`src/rtl/mult_unit_pkg.sv`:
```
// rtl/mult_unit_pkg.sv - shared types and constants for the iterative multiplier
package mult_unit_pkg;

  localparam int WIDTH_DEFAULT = 32;

  typedef enum logic [1:0] {
    ST_IDLE = 2'b00,
    ST_BUSY = 2'b01,
    ST_DONE = 2'b10
  } mult_state_e;

  // Read-path select codes the hazard detector uses to steer mfhi/mflo
  localparam logic [1:0] OUTSEL_HI = 2'b10;
  localparam logic [1:0] OUTSEL_LO = 2'b11;

endpackage

```
`src/rtl/mult_datapath.sv`:
```
// rtl/mult_datapath.sv - shift-add core: magnitude latch, accumulator, counter, sign fix-up
module mult_datapath
  import mult_unit_pkg::*;
#(
  parameter int WIDTH = WIDTH_DEFAULT
) (
  input  logic               clk,
  input  logic               rst,
  input  logic               start,
  input  logic               step,
  input  logic               signed_i,
  input  logic [WIDTH-1:0]   src_a,
  input  logic [WIDTH-1:0]   src_b,
  output logic               last,
  output logic [2*WIDTH-1:0] product
);

  localparam int CNT_W = (WIDTH > 1) ? $clog2(WIDTH) : 1;

  logic [WIDTH-1:0]   mcand_q, mcand_d;
  logic [WIDTH-1:0]   mplier_q, mplier_d;
  logic [WIDTH:0]     acc_q, acc_d;
  logic [CNT_W-1:0]   cnt_q, cnt_d;
  logic               sign_q, sign_d;
  logic [WIDTH-1:0]   addend;
  logic [WIDTH:0]     sum;
  logic [2*WIDTH-1:0] raw;

  always_comb begin
    addend   = mplier_q[0] ? mcand_q : '0;
    sum      = acc_q + {1'b0, addend};
    // Final product includes this cycle's add, so it is ready on the last BUSY edge
    raw      = {sum, mplier_q[WIDTH-1:1]};
    product  = sign_q ? -raw : raw;
    last     = (cnt_q == CNT_W'(WIDTH - 1));

    mcand_d  = mcand_q;
    mplier_d = mplier_q;
    acc_d    = acc_q;
    cnt_d    = cnt_q;
    sign_d   = sign_q;

    if (start) begin
      mcand_d  = (signed_i && src_a[WIDTH-1]) ? -src_a : src_a;
      mplier_d = (signed_i && src_b[WIDTH-1]) ? -src_b : src_b;
      sign_d   = signed_i & (src_a[WIDTH-1] ^ src_b[WIDTH-1]);
      acc_d    = '0;
      cnt_d    = '0;
    end else if (step) begin
      acc_d    = {1'b0, sum[WIDTH:1]};
      mplier_d = {sum[0], mplier_q[WIDTH-1:1]};
      cnt_d    = cnt_q + 1'b1;
    end
  end

  always_ff @(posedge clk or posedge rst) begin
    if (rst) begin
      mcand_q  <= '0;
      mplier_q <= '0;
      acc_q    <= '0;
      cnt_q    <= '0;
      sign_q   <= 1'b0;
    end else begin
      mcand_q  <= mcand_d;
      mplier_q <= mplier_d;
      acc_q    <= acc_d;
      cnt_q    <= cnt_d;
      sign_q   <= sign_d;
    end
  end

endmodule

```
`src/rtl/mult_unit.sv`:
```
// rtl/mult_unit.sv - per-lane iterative multiplier with HI/LO registers and E-stage stall
module mult_unit
  import mult_unit_pkg::*;
#(
  parameter int WIDTH = WIDTH_DEFAULT
) (
  input  logic             clk,
  input  logic             reset,
  input  logic             mult_E,
  input  logic             multSigned_E,
  input  logic [WIDTH-1:0] srcA_E,
  input  logic [WIDTH-1:0] srcB_E,
  input  logic             flush_E,
  input  logic             hiWrite_E,
  input  logic             loWrite_E,
  input  logic [WIDTH-1:0] hiloData_E,
  output logic             multStall_E,
  output logic [WIDTH-1:0] hi,
  output logic [WIDTH-1:0] lo,
  output logic             busy
);

  mult_state_e        state_q, state_d;
  logic [WIDTH-1:0]   hi_q, hi_d;
  logic [WIDTH-1:0]   lo_q, lo_d;
  logic               start;
  logic               step;
  logic               last;
  logic [2*WIDTH-1:0] product;

  mult_datapath #(.WIDTH(WIDTH)) u_dp (
    .clk      (clk),
    .rst      (reset),
    .start    (start),
    .step     (step),
    .signed_i (multSigned_E),
    .src_a    (srcA_E),
    .src_b    (srcB_E),
    .last     (last),
    .product  (product)
  );

  always_comb begin
    state_d     = state_q;
    hi_d        = hi_q;
    lo_d        = lo_q;
    start       = 1'b0;
    step        = 1'b0;
    multStall_E = 1'b0;

    unique case (state_q)
      ST_IDLE: begin
        if (!flush_E) begin
          if (mult_E) begin
            start       = 1'b1;
            multStall_E = 1'b1;
            state_d     = ST_BUSY;
          end
          if (hiWrite_E) hi_d = hiloData_E;
          if (loWrite_E) lo_d = hiloData_E;
        end
      end
      ST_BUSY: begin
        multStall_E = 1'b1;
        // A flush abandons the operation; nothing partial reaches hi/lo
        if (flush_E) begin
          state_d = ST_IDLE;
        end else begin
          step = 1'b1;
          if (last) begin
            hi_d    = product[2*WIDTH-1:WIDTH];
            lo_d    = product[WIDTH-1:0];
            state_d = ST_DONE;
          end
        end
      end
      ST_DONE: state_d = ST_IDLE;
      default: state_d = ST_IDLE;
    endcase
  end

  always_ff @(posedge clk or posedge reset) begin
    if (reset) begin
      state_q <= ST_IDLE;
      hi_q    <= '0;
      lo_q    <= '0;
    end else begin
      state_q <= state_d;
      hi_q    <= hi_d;
      lo_q    <= lo_d;
    end
  end

  assign hi   = hi_q;
  assign lo   = lo_q;
  assign busy = (state_q != ST_IDLE);

endmodule

```
`config.mk`:
```
export PLATFORM = ihp-sg13g2
export DESIGN_NAME = mult_unit
export DESIGN_NICKNAME = d
export VERILOG_FILES = /design/src/rtl/mult_unit_pkg.sv /design/src/rtl/mult_datapath.sv /design/src/rtl/mult_unit.sv
export SDC_FILE = /design/constraint.sdc
export NUM_CORES = 1
export LEC_CHECK = 0
export BUFFER_PORTS_ARGS = -buffer_cell sg13g2_buf_4
export CAP_MARGIN = 40
export CORE_MARGIN = 24
export CORE_UTILIZATION = 55
export CTS_BUF_LIST = sg13g2_buf_4 sg13g2_buf_8
export CTS_CLUSTER_SIZE = 4
export DETAILED_ROUTE_END_ITERATION = 6
export GPL_TIMING_DRIVEN = 0
export HOLD_SLACK_MARGIN = 0.02
export PLACE_DENSITY = 0.85
export SYNTH_ARGS = -nofsm -noshare
export SYNTH_HDL_FRONTEND = slang
export SYNTH_SLANG_ARGS = --single-unit
```
`constraint.sdc`:
```
create_clock -name clk -period 4.1 [get_ports clk]
set_input_delay 0.41 -clock clk [delete_from_list [all_inputs] [get_ports clk]]
set_output_delay 0.41 -clock clk [all_outputs]
set_load 0.005 [all_outputs]
```
# After elaboration in Yosys (flattened, before gate mapping)
# Cells that the tools add are included.
[classes]
n_addsub = 5
n_reduce_logical = 9
eq_ne = 9
n_bitwise = 2
muxes = 31
[ops]
columns = ["operator", "count"]
rows = [
  ["$mux W32", 13],
  ["$pmux W32 S2", 2],
  ["$mux W33", 2],
  ["$mux W64", 1],
  ["$neg A32 Y32", 2],
  ["$neg A64 Y64", 1],
  ["$add A33 B32 Y33", 1],
  ["$ne A2 B2 Y1 const B", 6],
  ["$mux W5", 2],
  ["$reduce_and A5 Y1", 2],
  ["$mux W2", 4],
  ["$reduce_bool A2 Y1", 3],
  ["$add A5 B1 Y5 const B", 1],
  ["$eq A5 B5 Y1 const B", 1],
  ["$mux W1", 5],
  ["$pmux W2 S2", 1],
  ["$ne A3 B3 Y1 const B", 1],
  ["$reduce_and A3 Y1", 1],
  ["$eq A2 B1 Y1 const B", 1],
  ["$logic_and A1 B1 Y1", 2],
  ["$logic_not A2 Y1", 1],
  ["$pmux W1 S2", 1],
  ["$and A1 B1 Y1", 1],
  ["$xor A1 B1 Y1", 1],
]
[word_totals]
output_inout_bits = 66
word_cells = 64
reg_bits = 169
input_bits = 103

# Logic depth before layout (Yosys ltp)
[logic_depth]
word_depth = 7
depth_mapped = 22
ltp_nobuf = 13

# Hierarchy
# A second synthesis with hierarchy kept.
[unflattened]
hier_cells = 1650
hier_area_um2 = 24009.2
[by_module_without_submodules]
columns = ["module", "cells_each", "instances", "seq_area_each_um2", "area_each_um2"]
rows = [
  ["mult_datapath", 1424, 1, 4996.9, 17983.5],
  ["mult_unit", 226, 1, 3233.3, 6025.6],
]

# Worst setup path after synthesis
# Ideal clock, no wire load.
[synth_path]
path_kind = "reg-to-reg"
from = "reg u_dp.mplier_q[1]"
to = "reg hi_q[26] (netlist: hi[26])"
path_slack_ps = 1268
n_path_buf = 9
arrival_time_ps = 2709
required_ps = 3977
path_stages_with_launch = 23
synth_period_minus_slack_ps = 2832
cell_sequence = "dfrbpq_1 > buf_8 > or4_1 > buf_4 > or4_1 > buf_4 > or3_1 > buf_4 > or4_1 > buf_2 > nand3b_1 > buf_4 > nor4_2 > nand4_1 > buf_4 > nor4_2 > nand4_1 > buf_4 > or2_1 > buf_4 > o21ai_1 > and3_1 > nor4_2"
[synth_between]
elab_chain_len = 5
[synth_lines]
columns = ["element", "line_no", "text"]
rows = [
  ["from (decl)", "mult_datapath.sv:21", "logic [WIDTH-1:0] mplier_q, mplier_d;"],
  ["from (signal assigned)", "mult_datapath.sv:65", "mplier_q <= mplier_d;"],
  ["$neg A64 Y64", "mult_datapath.sv:34", "product = sign_q ? -raw : raw;"],
  ["$mux W64", "mult_datapath.sv:34", ""],
  ["$mux W32", "mult_unit.sv:70", "if (last) begin"],
  ["$mux W32", "mult_unit.sv:66", "if (flush_E) begin"],
  ["$pmux W32 S2", "mult_unit.sv:51", "unique case (state_q)"],
  ["to (signal assigned)", "mult_unit.sv:89", "hi_q <= hi_d;"],
  ["to (decl)", "mult_unit.sv:24", "logic [WIDTH-1:0] hi_q, hi_d;"],
]
# No other way between the ends. The select of a mux whose other input is x is not followed.
# A chain may end at the register's enable or synchronous reset.

# Final worst setup path
[layout_path]
from = "reg u_dp.mplier_q[0]"
to = "reg hi_q[26] (netlist: hi[26])"
[layout_between]
elab_chain_len = 7
[layout_lines]
columns = ["element", "line_no", "text"]
rows = [
  ["$mux W32 *", "mult_datapath.sv:30", "addend = mplier_q[0] ? mcand_q : '0;"],
  ["$add A33 B32 Y33 *", "mult_datapath.sv:31", "sum = acc_q + {1'b0, addend};"],
  ["$neg A64 Y64", "mult_datapath.sv:34", ""],
  ["$mux W64 *", "mult_datapath.sv:34", ""],
  ["$mux W32 *", "mult_unit.sv:70", ""],
  ["$mux W32 *", "mult_unit.sv:66", ""],
  ["$pmux W32 S2 *", "mult_unit.sv:51", ""],
]
# Every way passes the cells marked *; elsewhere a longest branch is shown, timed or not. The select of a mux whose other input is x is not followed.

==> results.yml <==
outcome:
  status: "finished with violations"
  violations: "fanout limit"
floorplan:
  dieArea_sq_um: 67100
  tap_cells: 0
  start_util_pct: 55.9
  core-area_sq_um: 43800
  die_h_um: 259
  std_cell_rows: 55
  ios: 169
  die_width_um: 259
timing:
  skew_ns: 0.0106
  setup_slack_ns: 0.206
  rsz0062_at_grt: "no"
  setup-tns-final_ns: 0
  max_slew_margin_pct: 86.4
  hold_viol_final: 0
  tightest_slew_ns: 0.342
  fin_crit_ns: 3.89
  drv_fanout: 1
  min_period_over_period_pct: 95.0
  final_max_slew_viol_count: 0
  clock.fmax_mhz: 257
  finalSetupViolations: 0
clocking:
  clock_tree.buffer_depth: 3
  root_buffer: "buf_8"
  cts-hold-fix-buffers: 0
  insertion_delay_ns: 0.31
  path_clk_slew_ns: 0.03
  cts_tree: "done"
  htree_levels: 5
  clkSinkCount: 168
  numCtsBuffers: 49
placed_design:
  dp_hpwl_um: 53700
  place_congestion: 0.537
  io_buffers: 157
  dp_slack_ns: -0.184
drt:
  wl_metal2_um: 31400
  wl_metal4_um: 6360
  ant_nets: 0
  dr_wl_metal3_um: 28300
  vias: 14500
  dr.pass1.iters: 6
  wl_per_cell_um: 30.7
  drcViolationCount: 0
  via_per_inst: 6.73
  drt-initial-drc-count: 1277
  wl_um: 66300
pwr:
  p_leak_nw: 1120
  ir_drop_v: 0.00404
  power_density_nw_per_um2: 238
  total_power_mw: 6.88
synth:
  synth_cell_type_count: 31
  yosysSeqAreaShare_pct: 33.6
  yosysWarningCount: 1
  syn_avg_cell_area_sq_um: 13.5
  ys_ff_latch: 168
  synth_most_common_cell: "o21ai_1"
  synthFlopType: "dfrbpq_1"
  synth_top_area_share_pct: 33.6
  synth_common_cells: "o21ai_1, nand2_1, buf_1, dfrbpq_1, nor2_1"
  synthCells: 1820
  ys_top_cells_by_area: "dfrbpq_1, o21ai_1, nand2_1"
  synth_area_sq_um: 24500
  syn-num-nets: 1923
  yosys.area.top_type: "dfrbpq_1"
cells_and_area:
  syn2layout_area_growth_pct: 18.0
  drive_above_1_share_pct: 11.7
  num-fill-cells: 2165
  num-nets-final: 2259
  diodes: 0
  fin_util_pct: 66.0
grt:
  grt_pass1_wl_um: 99000
  grtUsageTotal_pct: 12.9
  antenna_found_initial: 0
  grt_pass1_vias: 13700
  grt_overflow: 0
  grt_max_degree: 17
worst_setup_path:
  path_max_fanout: 8
  crit_path_start_kind: "flip-flop"
  crit_cells: 25
  worst_path_most_repeated_cell: "buf_2"
  cp.arrival_ns: 4.06
  slowest_stage: "nor4_2"
  critPathKind: "reg2reg"
  worst-path-buf-inv: 15
  cp.required_ns: 4.27
  r2r_cells: 25
  critical-path-top-delay-family: "buffers and inverters"
  end_kind: "flip-flop"
  slowest_delay_ns: 0.27
hold_path:
  hold_depth: 2
  holdCritPathClass: "reg2reg"
run:
  maxCapViolCount: 0
path summary, 6_finish.rpt:
| kind | start | endpoint | slack (ns) |
|---|---|---|---|
| hold / removal | hi[0] | hi[0] | 0.30 |
| setup reg to reg | u_dp.mplier_q[0] | hi[26] | 0.21 |
| hold reg to reg | hi[0] | hi[0] | 0.30 |
| setup / recovery | u_dp.mplier_q[0] | hi[26] | 0.21 |
| max in group asynchronous | reset | u_dp.mcand_q[21] | 2.83 |
| min in group asynchronous | reset | u_dp.acc_q[8] | 0.63 |
power breakdown:
group	switching [mW]	total (mW)	internal, mW
logic	1.44	2.51	1.07
clock network	0.540	1.42	0.881
registers	0.130	2.95	2.82
state kept, by name (all words and copies together) (netlist names):
| register | count |
|---|---|
| lo | 32 |
| hi | 32 |
| u_dp.cnt_q | 5 |
| u_dp.mcand_q | 32 |
| u_dp.mplier_q | 32 |
| state_q | 2 |
| u_dp.sign_q | 1 |
| u_dp.acc_q | 32 |
metrics by stage:
step	cells	cell area [sq um]	hold WS (ns)
6_report	2162	28900	0.297
5_1_grt	2162	28900	0.277
3_3_place_gp	1977	26800	0.277
2_1_floorplan	1820	24500	0.270
3_5_place_dp	2105	27700	0.284
4_1_cts	2162	28900	0.291
logic make-up (layout without fill, tap and decap cells):
kind of cell,Yosys count,count (layout),share of synthesized area (%)
AOI/OAI and AO/OA,413,413,16.4
xor gates and xnor gates,186,186,11.0
buffers and inverters,295,637,8.95
DFF,168,168,33.6
muxes,82,82,6.07
and+or+nand+nor,676,676,23.9
tightest hold or removal path: stages (launching register included):
cell and delay, ns:
dfrbpq_1 0.18, nand2_1 0.04, o21ai_1 0.04
metal layers:
layer	global-route usage (%)	part of all wire [%]	up-vias
Metal5	0	0.22	-
Metal4	1.38	9.6	22
Metal3	19.7	43	920
Metal2	31.8	47	6709
Metal1	-	-	6895
layout by cell type (no fill, tap or decap):
master	count
a21o_1	16
nor4_2	5
inv_1	65
nand3b_1	11
nand2b_1	25
a22oi_1	43
a221oi_1	26
mux2_1	82
nor3_2	2
buf_4	169
nand2_1	231
nor3_1	37
nor2_1	138
and4_1	6
xnor2_1	94
dfrbpq_1	168
o21ai_1	236
or4_1	18
or2_1	34
and2_1	28
or3_1	18
a21oi_1	92
nor4_1	15
buf_1	325
nor2b_1	38
and3_1	10
nand3_1	46
xor2_1	92
buf_2	27
nand4_1	14
buf_8	51
layout make-up:
class | count | area, sq um | area share [%]
inverter | 57 | 310 | 1.07
sequential | 168 | 8230 | 28.5
multi-input combinational | 1357 | 14100 | 48.7
clock buffer | 49 | 1160 | 4.00
buffer | 238 | 1880 | 6.51
clock inverter | 8 | 43.5 | 0.151
timing repair buffer | 285 | 3220 | 11.1
repair_timing:
item                                    4_1_cts  5_1_grt
endpoints found under the setup margin       12       15
setup buffers                                 0        0
resized for setup                             3        5
Power figures use the tool's default switching activity.
